[config.mk]
export PLATFORM = ihp-sg13g2
export DESIGN_NAME = counter_w_load
export DESIGN_NICKNAME = d
export VERILOG_FILES = /design/src/rtl/counter_pkg.sv /design/src/rtl/counter_w_load.sv
export SDC_FILE = /design/constraint.sdc
export NUM_CORES = 1
export LEC_CHECK = 0
export BUFFER_PORTS_ARGS = -buffer_cell sg13g2_buf_2
export CORE_AREA = 35 35 98 101
export CTS_BUF_LIST = sg13g2_buf_4
export DETAILED_ROUTE_END_ITERATION = 16
export DIE_AREA = 0 0 133 136
export PLACE_DENSITY = 0.85
export SYNTH_ARGS = -nofsm -noshare
export SYNTH_HDL_FRONTEND = slang
export SYNTH_SLANG_ARGS = --single-unit
[constraint.sdc]
create_clock -name clock -period 2.6 [get_ports clock]
set_clock_uncertainty 0.2 [all_clocks]
set_input_delay 0.13 -clock clock [delete_from_list [all_inputs] [get_ports clock]]
set_output_delay 0.13 -clock clock [all_outputs]
set_load 0.02 [all_outputs]
[src/rtl/counter_pkg.sv]
// Shared constants for the loadable counter: default widths and the reset count value.
package counter_pkg;

    localparam int          DEFAULT_ADDRESS_WIDTH = 16;
    localparam int          DEFAULT_DATA_WIDTH    = 16;
    localparam int unsigned RESET_COUNT           = 0;

endpackage : counter_pkg

[src/rtl/counter_w_load.sv]
// Up-counter with active-low parallel load (priority over enable) and a registered wrap pulse.
// Latency: load/increment visible right after the edge; no backpressure, enable is the only throttle.
module counter_w_load
    import counter_pkg::*;
#(
    parameter int ADDRESS_WIDTH = DEFAULT_ADDRESS_WIDTH,
    parameter int DATA_WIDTH    = DEFAULT_DATA_WIDTH
) (
    input  logic                     clock,
    input  logic                     reset_n,
    input  logic                     load,
    input  logic                     enable,
    input  logic [ADDRESS_WIDTH-1:0] address,
    output logic [DATA_WIDTH-1:0]    data,
    output logic                     wrap
);

    logic [DATA_WIDTH-1:0] load_value;

    // Narrow the load value to the count width: truncate when wider, zero-extend when narrower.
    generate
        if (ADDRESS_WIDTH > DATA_WIDTH) begin : g_truncate
            logic unused_address_hi;
            assign unused_address_hi = ^address[ADDRESS_WIDTH-1:DATA_WIDTH];
            assign load_value        = address[DATA_WIDTH-1:0];
        end else if (ADDRESS_WIDTH == DATA_WIDTH) begin : g_direct
            assign load_value = address;
        end else begin : g_extend
            assign load_value = {{(DATA_WIDTH-ADDRESS_WIDTH){1'b0}}, address};
        end
    endgenerate

    always_ff @(posedge clock or negedge reset_n) begin
        if (!reset_n) begin
            data <= DATA_WIDTH'(RESET_COUNT);
            wrap <= 1'b0;
        end else if (!load) begin
            // A load never reports a wrap, even when the loaded value is zero.
            data <= load_value;
            wrap <= 1'b0;
        end else if (enable) begin
            data <= data + DATA_WIDTH'(1);
            wrap <= &data;
        end else begin
            wrap <= 1'b0;
        end
    end

endmodule : counter_w_load

==> results of run 1 <==
==> registers in the layout, summed over array words and instances (netlist names) <==
register / count
data: 16
wrap: 1
==> cell usage in the layout (no fill, tap or decap) <==
cell type / Yosys / final
sg13g2_and2_1: 1 / 1
sg13g2_dfrbpq_1: 17 / 17
sg13g2_nand3_1: 6 / 6
sg13g2_nor3_1: 2 / 2
sg13g2_xnor2_1: 6 / 6
sg13g2_a22oi_1: 1 / 1
sg13g2_inv_1: 5 / 8
sg13g2_and4_1: 3 / 3
sg13g2_buf_4: 1 / 5
sg13g2_and3_1: 2 / 2
sg13g2_a21oi_1: 14 / 14
sg13g2_nand2_1: 9 / 9
sg13g2_dlygate4sd3_1: 0 / 18
sg13g2_nand3b_1: 5 / 5
sg13g2_xor2_1: 6 / 6
sg13g2_nor4_2: 1 / 1
sg13g2_nand4_1: 10 / 10
sg13g2_nor4_1: 1 / 1
sg13g2_buf_2: 0 / 36
sg13g2_nor2_1: 16 / 16
sg13g2_mux2_1: 1 / 1
sg13g2_buf_1: 4 / 9
==> layout make-up <==
class | instances | area, sq um | area share (%)
clock inverter | 3 | 16.3 | 0.653
timing repair buffer | 63 | 686 | 27.4
inverter | 5 | 27.2 | 1.09
clock buffer | 5 | 72.6 | 2.90
multi-input combinational | 84 | 867 | 34.7
sequential | 17 | 833 | 33.3
==> worst max-delay path, stage by stage, from the launching register on <==
cell	delay (ns)
sg13g2_dfrbpq_1	0.24
sg13g2_nand4_1	0.30
sg13g2_nor4_2	0.31
sg13g2_nand3b_1	0.14
sg13g2_nand4_1	0.10
==> kinds of logic after synthesis <==
group | count (synthesis) | synth area share (%)
compound gates | 15 | 7.78
xor+xnor | 12 | 9.84
flops | 17 | 47.0
buf+inv | 10 | 4.00
simple gates | 56 | 30.3
mux | 1 | 1.02
==> per-stage QoR <==
step	area, sq um	setup WS [ns]	cells	utilization, %
final	2500	1.18	177	65.8
after global routing	2500	1.09	177	65.8
after CTS	2500	1.20	177	65.8
after detailed placement	2120	1.21	151	55.7
after global placement	2120	1.28	151	55.7
after floorplan	1770	1.30	111	-
==> layer usage <==
layer	vias up	wire length, um
Metal1	537	-
Metal5	-	0
Metal3	36	2090
Metal2	456	2520
Metal4	0	128
==> timing repair <==
item,4_1_cts,5_1_grt
hold endpoints to repair,19,0
setup buffers,0,0
hold buffers,18,0
resized for setup,0,0
==> path summary, 6_finish.rpt <==
| kind | start | end | slack, ns | cells past startpoint |
|---|---|---|---|---|
| min in group asynchronous | reset_n | data[13] | 0.30 | 2 |
| max in group asynchronous | reset_n | data[5] | 1.38 | 4 |
| max reg2reg | data[1] | data[12] | 1.18 | 4 |
| min reg2reg | data[14] | wrap | 0.13 | 1 |
| max | data[1] | data[12] | 1.18 | 4 |
| min | load | data[15] | 0.03 | 4 |
==> power groups by stage <==
stage | clock network (uW) | logic (uW) | registers, uW
finish | 139 | 130 | 402
global route | 153 | 141 | 405
CTS | 143 | 132 | 401
detailed placement | 0 | 113 | 404
global placement | 0 | 109 | 402
floorplan | 0 | 45.4 | 417
==> reports/summary.json, run 1 <==
{
  "outcome": "complete, no violations",
  "initialDrtViolationCount": 39,
  "chipHeight_um": 136,
  "ys_seq_elements": 17,
  "detail_route.wirelength_mm": 4.73,
  "setup_repair_after_global_routing_missed_its_margin": "no",
  "cp.arrival_ns": 1.28,
  "yosys.cell_count.top_type": "sg13g2_dfrbpq_1",
  "core_area_sq_um": 3800,
  "rows": 16,
  "power_leakage_uw": 0.0971,
  "powerDensity_nw_per_um2": 268,
  "synth_sequential_area_ratio_pct": 47.0,
  "final_setup_fails": 0,
  "critPathLaunchType": "flop",
  "n_fill_cell": 195,
  "globalRoutemetal2Util_pct": 8.80,
  "p_total_uw": 670,
  "postSynthAreaPerCell_sq_um": 16.0,
  "tapCellCount": 0,
  "synthCells": 111,
  "initial_cell_density_of_the_core_pct": 46.6,
  "crit_fanout": 6,
  "postRouteAntennaNets": 0,
  "place.port_buffers": 36,
  "fmax_mhz": 704,
  "hold_class": "in2reg",
  "irDropWorstVdd_mv": 1.45,
  "synth.net_count": 131,
  "ratio_of_cells_with_drive_above_1_in_the_final_layout_pct": 23.7,
  "internal_power_uw": 515,
  "first_global_vias": 1023,
  "tritoncts": "done",
  "clk_path_buf_depth": 2,
  "full_die_area_sq_um": 18100,
  "first_pass_grt_wire_length_mm": 6.83,
  "power.switching_uw": 155,
  "vias": 1029,
  "drt_drc_violations_left": 0,
  "worstPathRequired_ns": 2.46,
  "timing.setup.tns_ns": 0,
  "cts_made_buffers": 5,
  "final.period_utilization_pct": 54.6,
  "p_sw_share_pct": 23.1,
  "synth.largest_area_cell": "sg13g2_dfrbpq_1",
  "finalMaxSlewViolations": 0,
  "reported_max_cap_violation_count": 0,
  "seqPwrFrac_pct": 59.9,
  "final.hold.worst_slack_ns": 0.0321,
  "place.gp.congestion": 0.509,
  "worstSkewPairLatency_ns": 0.19,
  "grtUsagemetal4_pct": 0,
  "gr-max-usage-layer": "Metal2",
  "criticalPathCategory": "reg2reg",
  "grt_antenna_before_repair": 0,
  "layout_min_cycle_time_ns": 1.42,
  "synth_flop_cell": "sg13g2_dfrbpq_1",
  "detail_route.vias_per_cell": 5.81,
  "synth.top_cell.area_share_pct": 47.0,
  "yosysUniqueCellTypes": 20,
  "synth_top_cells_by_area": "sg13g2_dfrbpq_1 (47%), sg13g2_a21oi_1 (7.2%), sg13g2_nor2_1 (6.6%), sg13g2_nand4_1 (6.1%), sg13g2_xnor2_1 (4.9%)",
  "die_x_um": 133,
  "worst-slew-pin-transition_ns": 0.293,
  "grt.overflow.total": 0,
  "globalRouteTotalUtil_pct": 3.49,
  "drv_fanout": 0,
  "post_drt_wl_per_cell_um": 26.7,
  "antenna-diode-count": 0,
  "category_of_the_worst_setup_path_capture_point": "flop",
  "largest_net_degree_at_the_start_of_global_routing": 9,
  "cts.clk_slew.worst_paths_ns": 0.04,
  "final_hold_viol_count": 0,
  "post_synth_instance_area_sq_um": 1770,
  "comb_power_share_pct": 19.3,
  "clock_power_share_pct": 20.8,
  "final_layout_net_count": 196,
  "synth.top_cells.by_count": "sg13g2_dfrbpq_1 (17), sg13g2_nor2_1 (16), sg13g2_a21oi_1 (14)",
  "cts.sinks": 17,
  "relSlewSlack_pct": 88.3,
  "yosysWarningCount": 1,
  "cts_max_level": 2,
  "gr-usage-metal3_pct": 5.55,
  "clock-root-buffer": "sg13g2_buf_4",
  "detail_route.first_pass.iterations": 4,
  "place.detailed.hpwl_mm": 3.76,
  "design.portCount": 37,
  "syn_to_final_growth_pct": 41.3
}
No activity file was read; power rests on OpenSTA's default activity.
==> run 2, diff against run 1 <==
Settings changed: ABC_AREA set to 1, PLACE_DENSITY 0.85 to 0.83.
Clock period 2.6 ns to 1.14 ns, I/O delays scaled along.
==> run 2 against run 1 <==
The run now ends with negative setup slack unresolved. Cell count grew 11%. Routed wire length grew 8.5%. Sequential cell count is the same. Sequential power grew 120%. Utilization grew 3.1 points. Clock power grew 130%. Final area grew 4.7%. Combinational power grew 140%. Via count grew 6.9%. Critical endpoint is now data[13].
==> reports/summary.json, run 2 <==
{
  "outcome": "finished with violations",
  "violated_checks": "negative setup slack",
  "final.period_utilization_pct": 138,
  "synth_flop_cell": "sg13g2_dfrbpq_1",
  "worstSkewPairLatency_ns": 0.19,
  "registers.top_by_ff_count": "data",
  "seq_area_sq_um": 840,
  "hold_path_depth": 2,
  "cp.arrival_ns": 1.44,
  "ys_seq_elements": 17,
  "clock-root-buffer": "sg13g2_buf_4",
  "worstPathRequired_ns": 1.00,
  "powerDensity_nw_per_um2": 585,
  "placement.cell_area_sq_um": 2140,
  "synth.largest_area_cell": "sg13g2_dfrbpq_1",
  "synth_sequential_area_ratio_pct": 51.8,
  "irDropWorstVdd_mv": 2.29,
  "fmax_mhz": 635,
  "first_global_vias": 1105,
  "worstHoldStart": "data[14]",
  "final.hold.worst_slack_ns": 0.156,
  "relSlewSlack_pct": 91.4,
  "detail_route.wirelength_mm": 5.14,
  "critPathLaunchType": "flop",
  "vias": 1100,
  "critical_path.startpoint": "data[0]",
  "ratio_of_cells_with_drive_above_1_in_the_final_layout_pct": 29.1,
  "initial_cell_density_of_the_core_pct": 42.3,
  "cts.clk_slew.worst_paths_ns": 0.04,
  "hold_class": "reg2reg",
  "syn_to_final_growth_pct": 62.8,
  "synth.top_cell.area_share_pct": 51.8,
  "largest_registers": "data: 16 flops, wrap: 1 flops",
  "initialDrtViolationCount": 58,
  "final_design_area_no_fill_sq_um": 2620,
  "timing.setup.tns_ns": -3.28,
  "synth_top_cells_by_area": "sg13g2_dfrbpq_1 (52%), sg13g2_a22oi_1 (11%), sg13g2_o21ai_1 (9.6%), sg13g2_xnor2_1 (5.4%), sg13g2_nand2_1 (3.2%)",
  "yosysUniqueCellTypes": 16,
  "pre_cts_ws_ns": -0.413,
  "crit_fanout": 2,
  "clk_path_buf_depth": 2,
  "chipHeight_um": 136,
  "power_leakage_uw": 0.0964,
  "post_synth_instance_area_sq_um": 1610,
  "largest_register_ff_count": 16,
  "full_die_area_sq_um": 18100,
  "tapCellCount": 0,
  "place.gp.congestion": 0.528,
  "rows": 16,
  "post_drt_wl_per_cell_um": 26.2,
  "place.port_buffers": 36,
  "drt_drc_violations_left": 0,
  "cts.sinks": 17,
  "core_area_sq_um": 3800,
  "worst-slew-pin-transition_ns": 0.215,
  "globalRouteTotalUtil_pct": 3.87,
  "design.portCount": 37,
  "antenna-diode-count": 0,
  "finalMaxSlewViolations": 0,
  "detail_route.first_pass.iterations": 4,
  "timing.rr.start": "data[0]",
  "multi_input_area_sq_um": 708,
  "yosysWarningCount": 1,
  "reported_max_cap_violation_count": 0,
  "cts_max_level": 2,
  "category_of_the_worst_setup_path_capture_point": "flop",
  "layout_common_cells": "sg13g2_buf_2 (41), sg13g2_buf_1 (34), sg13g2_dlygate4sd3_1 (19)",
  "grt_antenna_before_repair": 0,
  "drv_fanout": 0,
  "worst_r2r_path_depth": 10,
  "synth.top_cells.by_count": "sg13g2_dfrbpq_1 (17), sg13g2_o21ai_1 (17), sg13g2_a22oi_1 (16)",
  "postRouteAntennaNets": 0,
  "tritoncts": "done",
  "layout_min_cycle_time_ns": 1.58,
  "cts_made_buffers": 5,
  "first_pass_grt_wire_length_mm": 7.50,
  "detail_route.vias_per_cell": 5.61,
  "place.detailed.hpwl_mm": 3.94,
  "final_setup_fails": 12,
  "setup_slack_ns": -0.435,
  "postSynthAreaPerCell_sq_um": 16.6,
  "largest_net_degree_at_the_start_of_global_routing": 9,
  "layout.cells.most_common": "sg13g2_buf_2",
  "synth.net_count": 117,
  "criticalPathCategory": "reg2reg",
  "final_layout_net_count": 215,
  "final_hold_viol_count": 0,
  "die_x_um": 133,
  "synthCells": 97,
  "grt.overflow.total": 0,
  "n_fill_cell": 179,
  "setup_repair_after_global_routing_missed_its_margin": "yes"
}
-- run 2: cell types whose count changed after synthesis, moves of 3 or more --
cell	previous run	this run
sg13g2_xor2_1	6	3
sg13g2_nand3b_1	5	0
sg13g2_nor3_2	0	3
sg13g2_o21ai_1	0	17
sg13g2_a21oi_1	14	1
sg13g2_nand4_1	10	2
sg13g2_a22oi_1	1	16
sg13g2_inv_1	5	8
sg13g2_and4_1	3	0
sg13g2_nand2b_1	0	3
sg13g2_nor2_1	16	5
-- run 2: final cells by class --
| class | count | share of cell area [%] |
|---|---|---|
| inverters | 9 | 2.08 |
| flip-flops and latches | 17 | 32.1 |
| clock inverters | 3 | 0.623 |
| clock buffers | 5 | 2.77 |
| multi-input cells | 68 | 27.0 |
| repair buffers | 94 | 35.5 |
-- run 2: timing repair --
action                                  CTS  global route
pin swaps                                 9             6
setup buffers                             6             4
hold buffers                             19             0
gates resized for setup                   1             6
hold endpoints to repair                 21             0
endpoints found under the setup margin   11            13
-- run 2: per-stage QoR --
stage,utilization (%),instances,total power [uW]
final,68.9,196,1530
after global routing,68.9,196,1600
after CTS,67.8,192,1540
after detailed placement,56.3,160,1170
after global placement,56.3,160,1160
after floorplan,-,97,1030
-- run 2: kinds of logic (layout without fill, tap and decap cells) --
family / count (synthesis) / count (layout) / share of synthesized area (%)
buf+inv: 12 / 111 / 4.74
flops: 17 / 17 / 51.8
xor+xnor: 9 / 9 / 8.12
simple gates: 25 / 25 / 14.4
compound gates: 34 / 34 / 20.9
-- run 2: final timing paths --
kind / slack (ns) / end
setup / recovery: -0.44 / data[13]
hold / removal: 0.16 / wrap
setup reg to reg: -0.44 / data[13]
hold reg to reg: 0.16 / wrap
max in group asynchronous: 0.19 / data[6]
min in group asynchronous: 0.27 / data[14]
-- run 2: worst max-delay path: stages, from the launching register on --
cell and delay [ns]:
sg13g2_dfrbpq_2 0.20, sg13g2_nand2_2 0.06, sg13g2_nor3_2 0.11, sg13g2_nand4_1 0.20, sg13g2_nor3_2 0.15, sg13g2_nand4_1 0.16, sg13g2_buf_1 0.11, sg13g2_buf_2 0.07
sg13g2_nor2_2 0.05, sg13g2_xnor2_1 0.06, sg13g2_o21ai_1 0.08
-- run 2: per-layer routing --
layer	GRT usage (%)	routed length [um]	vias to the layer above
Metal2	9.66	2660	507
Metal4	0	215	0
Metal1	-	-	558
Metal3	6.21	2260	35
Metal5	0	0	-
-- run 2: power breakdown --
group          total (uW)  internal, uW  switching (uW)
Clock                 320           169             152
Sequential            899           872            27.4
Combinational         314           149             165
==> run 3, diff against run 2 <==
Settings changed: PLACE_DENSITY 0.83 to 0.79.
==> run 3 against run 2 <==
The run still ends with negative setup slack unresolved. Die area unchanged. Sequential cell count is the same. Clock-buffer cell count is the same. Via count fell by 6.0%. Critical endpoint is now wrap. Largest cell class unchanged.
==> reports/summary.json, run 3 (synthesized netlist as in run 2, its figures left out) <==
{
  "outcome": "finished with violations",
  "violated_checks": "negative setup slack",
  "cp.arrival_ns": 1.37,
  "crit_fanout": 3,
  "cell_breakdown_of_the_critical_path": "nand2_2, nor3_2, nand4_1, nor3_2, nand4_1, nor3_2, nand3_1, buf_1, nor2_1",
  "cts.clk_slew.worst_paths_ns": 0.04,
  "place.port_buffers": 36,
  "antenna-diode-count": 0,
  "criticalPathCategory": "reg2reg",
  "category_of_the_worst_setup_path_capture_point": "flop",
  "worst-slew-pin-transition_ns": 0.230,
  "final.period_utilization_pct": 132,
  "detail_route.vias_per_cell": 5.50,
  "initial_cell_density_of_the_core_pct": 42.3,
  "ratio_of_cells_with_drive_above_1_in_the_final_layout_pct": 29.3,
  "cell_occurring_most_often_along_the_worst_timing_path": "sg13g2_nor3_2",
  "irDropWorstVdd_mv": 5.12,
  "fmax_mhz": 663,
  "final_util_pct": 67.3,
  "first_global_vias": 1072,
  "globalRoutemetal2Util_pct": 9.10,
  "relSlewSlack_pct": 90.8,
  "post_drt_wl_per_cell_um": 25.8,
  "drt_drc_violations_left": 0,
  "place.detailed.hpwl_mm": 3.89,
  "final_hold_viol_count": 0,
  "timing.setup.tns_ns": -2.49,
  "pre_cts_ws_ns": -0.325,
  "gr-max-usage-layer": "Metal2",
  "grt_antenna_before_repair": 0,
  "worstPathRequired_ns": 1.00,
  "first_pass_grt_wire_length_mm": 7.22,
  "cts.sinks": 17,
  "chipHeight_um": 136,
  "setup_slack_ns": -0.369,
  "power_leakage_uw": 0.0986,
  "layout_common_cells": "sg13g2_buf_2 (39), sg13g2_buf_1 (28), sg13g2_dlygate4sd3_1 (19)",
  "grtUsagemetal4_pct": 0.228,
  "placement.cell_area_sq_um": 2120,
  "layout.cells.most_common": "sg13g2_buf_2",
  "globalRouteTotalUtil_pct": 3.75,
  "seq_area_sq_um": 840,
  "setup_repair_after_global_routing_missed_its_margin": "yes",
  "clk_path_buf_depth": 2,
  "vias": 1034,
  "largest_registers": "data: 16 flops, wrap: 1 flops",
  "detail_route.first_pass.iterations": 4,
  "worstPathBufferInverterCount": 1,
  "final_layout_net_count": 207,
  "p_total_uw": 1530,
  "clock-root-buffer": "sg13g2_buf_4",
  "largest_register_ff_count": 16,
  "design.portCount": 37,
  "crit_family": "simple AND/OR/NAND/NOR gates",
  "critPathLaunchType": "flop",
  "reported_max_cap_violation_count": 0,
  "detail_route.wirelength_mm": 4.85,
  "drv_fanout": 0,
  "initialDrtViolationCount": 63,
  "hold_class": "reg2reg",
  "cts_made_buffers": 5,
  "postRouteAntennaNets": 0,
  "tritoncts": "done",
  "grt.overflow.total": 0,
  "cts_max_level": 2,
  "critical_path.max_stage_delay_ns": 0.20,
  "syn_to_final_growth_pct": 59.0,
  "multi_input_area_sq_um": 708,
  "largest_net_degree_at_the_start_of_global_routing": 9,
  "powerDensity_nw_per_um2": 597,
  "rows": 16,
  "n_fill_cell": 183,
  "tapCellCount": 0,
  "gr-usage-metal3_pct": 6.04,
  "place.gp.congestion": 0.516,
  "registers.top_by_ff_count": "data",
  "die_x_um": 133,
  "full_die_area_sq_um": 18100,
  "finalMaxSlewViolations": 0,
  "core_area_sq_um": 3800,
  "worstSkewPairLatency_ns": 0.19,
  "final_setup_fails": 11,
  "layout_min_cycle_time_ns": 1.51,
  "final_design_area_no_fill_sq_um": 2560,
  "crit_path_top_delay_cell": "sg13g2_dfrbpq_2"
}
[run 3: metal layers]
| metal | share of wire, % | routed length (um) |
|---|---|---|
| Metal2 | 52 | 2520 |
| Metal3 | 44 | 2140 |
| Metal4 | 3.8 | 182 |
| Metal5 | 0 | 0 |
[run 3: final timing paths]
check | startpoint | to | slack, ns | cells past startpoint
hold reg to reg | data[12] | data[12] | 0.15 | 2
setup reg to reg | data[1] | wrap | -0.37 | 9
max in group asynchronous | reset_n | data[8] | 0.22 | 3
hold / removal | data[12] | data[12] | 0.15 | 2
setup / recovery | data[1] | wrap | -0.37 | 9
min in group asynchronous | reset_n | data[1] | 0.22 | 2
[run 3: stage by stage]
step	hold WS (ns)	instances
2_1_floorplan	-0.0460	97
3_3_place_gp	0.0304	158
3_5_place_dp	0.0326	158
4_1_cts	0.145	191
5_1_grt	0.175	188
6_report	0.149	188
[run 3: report_power, final]
part	internal, uW	total [uW]	switching, uW
sequential	872	900	28.2
clock	169	322	153
combinational	143	306	163
total	1180	1530	344
[run 3: cell type report]
type | instances | share of cell area, %
repair buffers | 86 | 33.9
flip-flops and latches | 17 | 32.8
multi-input cells | 68 | 27.7
clock buffers | 5 | 2.84
inverters | 9 | 2.13
clock inverters | 3 | 0.638
[run 3: what timing repair did]
action                                  4_1_cts  5_1_grt
pin swaps                                     2        1
hold endpoints to repair                     17        0
endpoints found under the setup margin       10       17
hold buffers                                 19        0
cloned                                        0        0
gates resized for setup                       3        3
setup buffers                                 7        2
[run 3: tightest hold or removal path, cell delays in order (launching register included)]
cell and delay [ns]:
sg13g2_dfrbpq_1 0.19, sg13g2_a22oi_1 0.08, sg13g2_o21ai_1 0.05
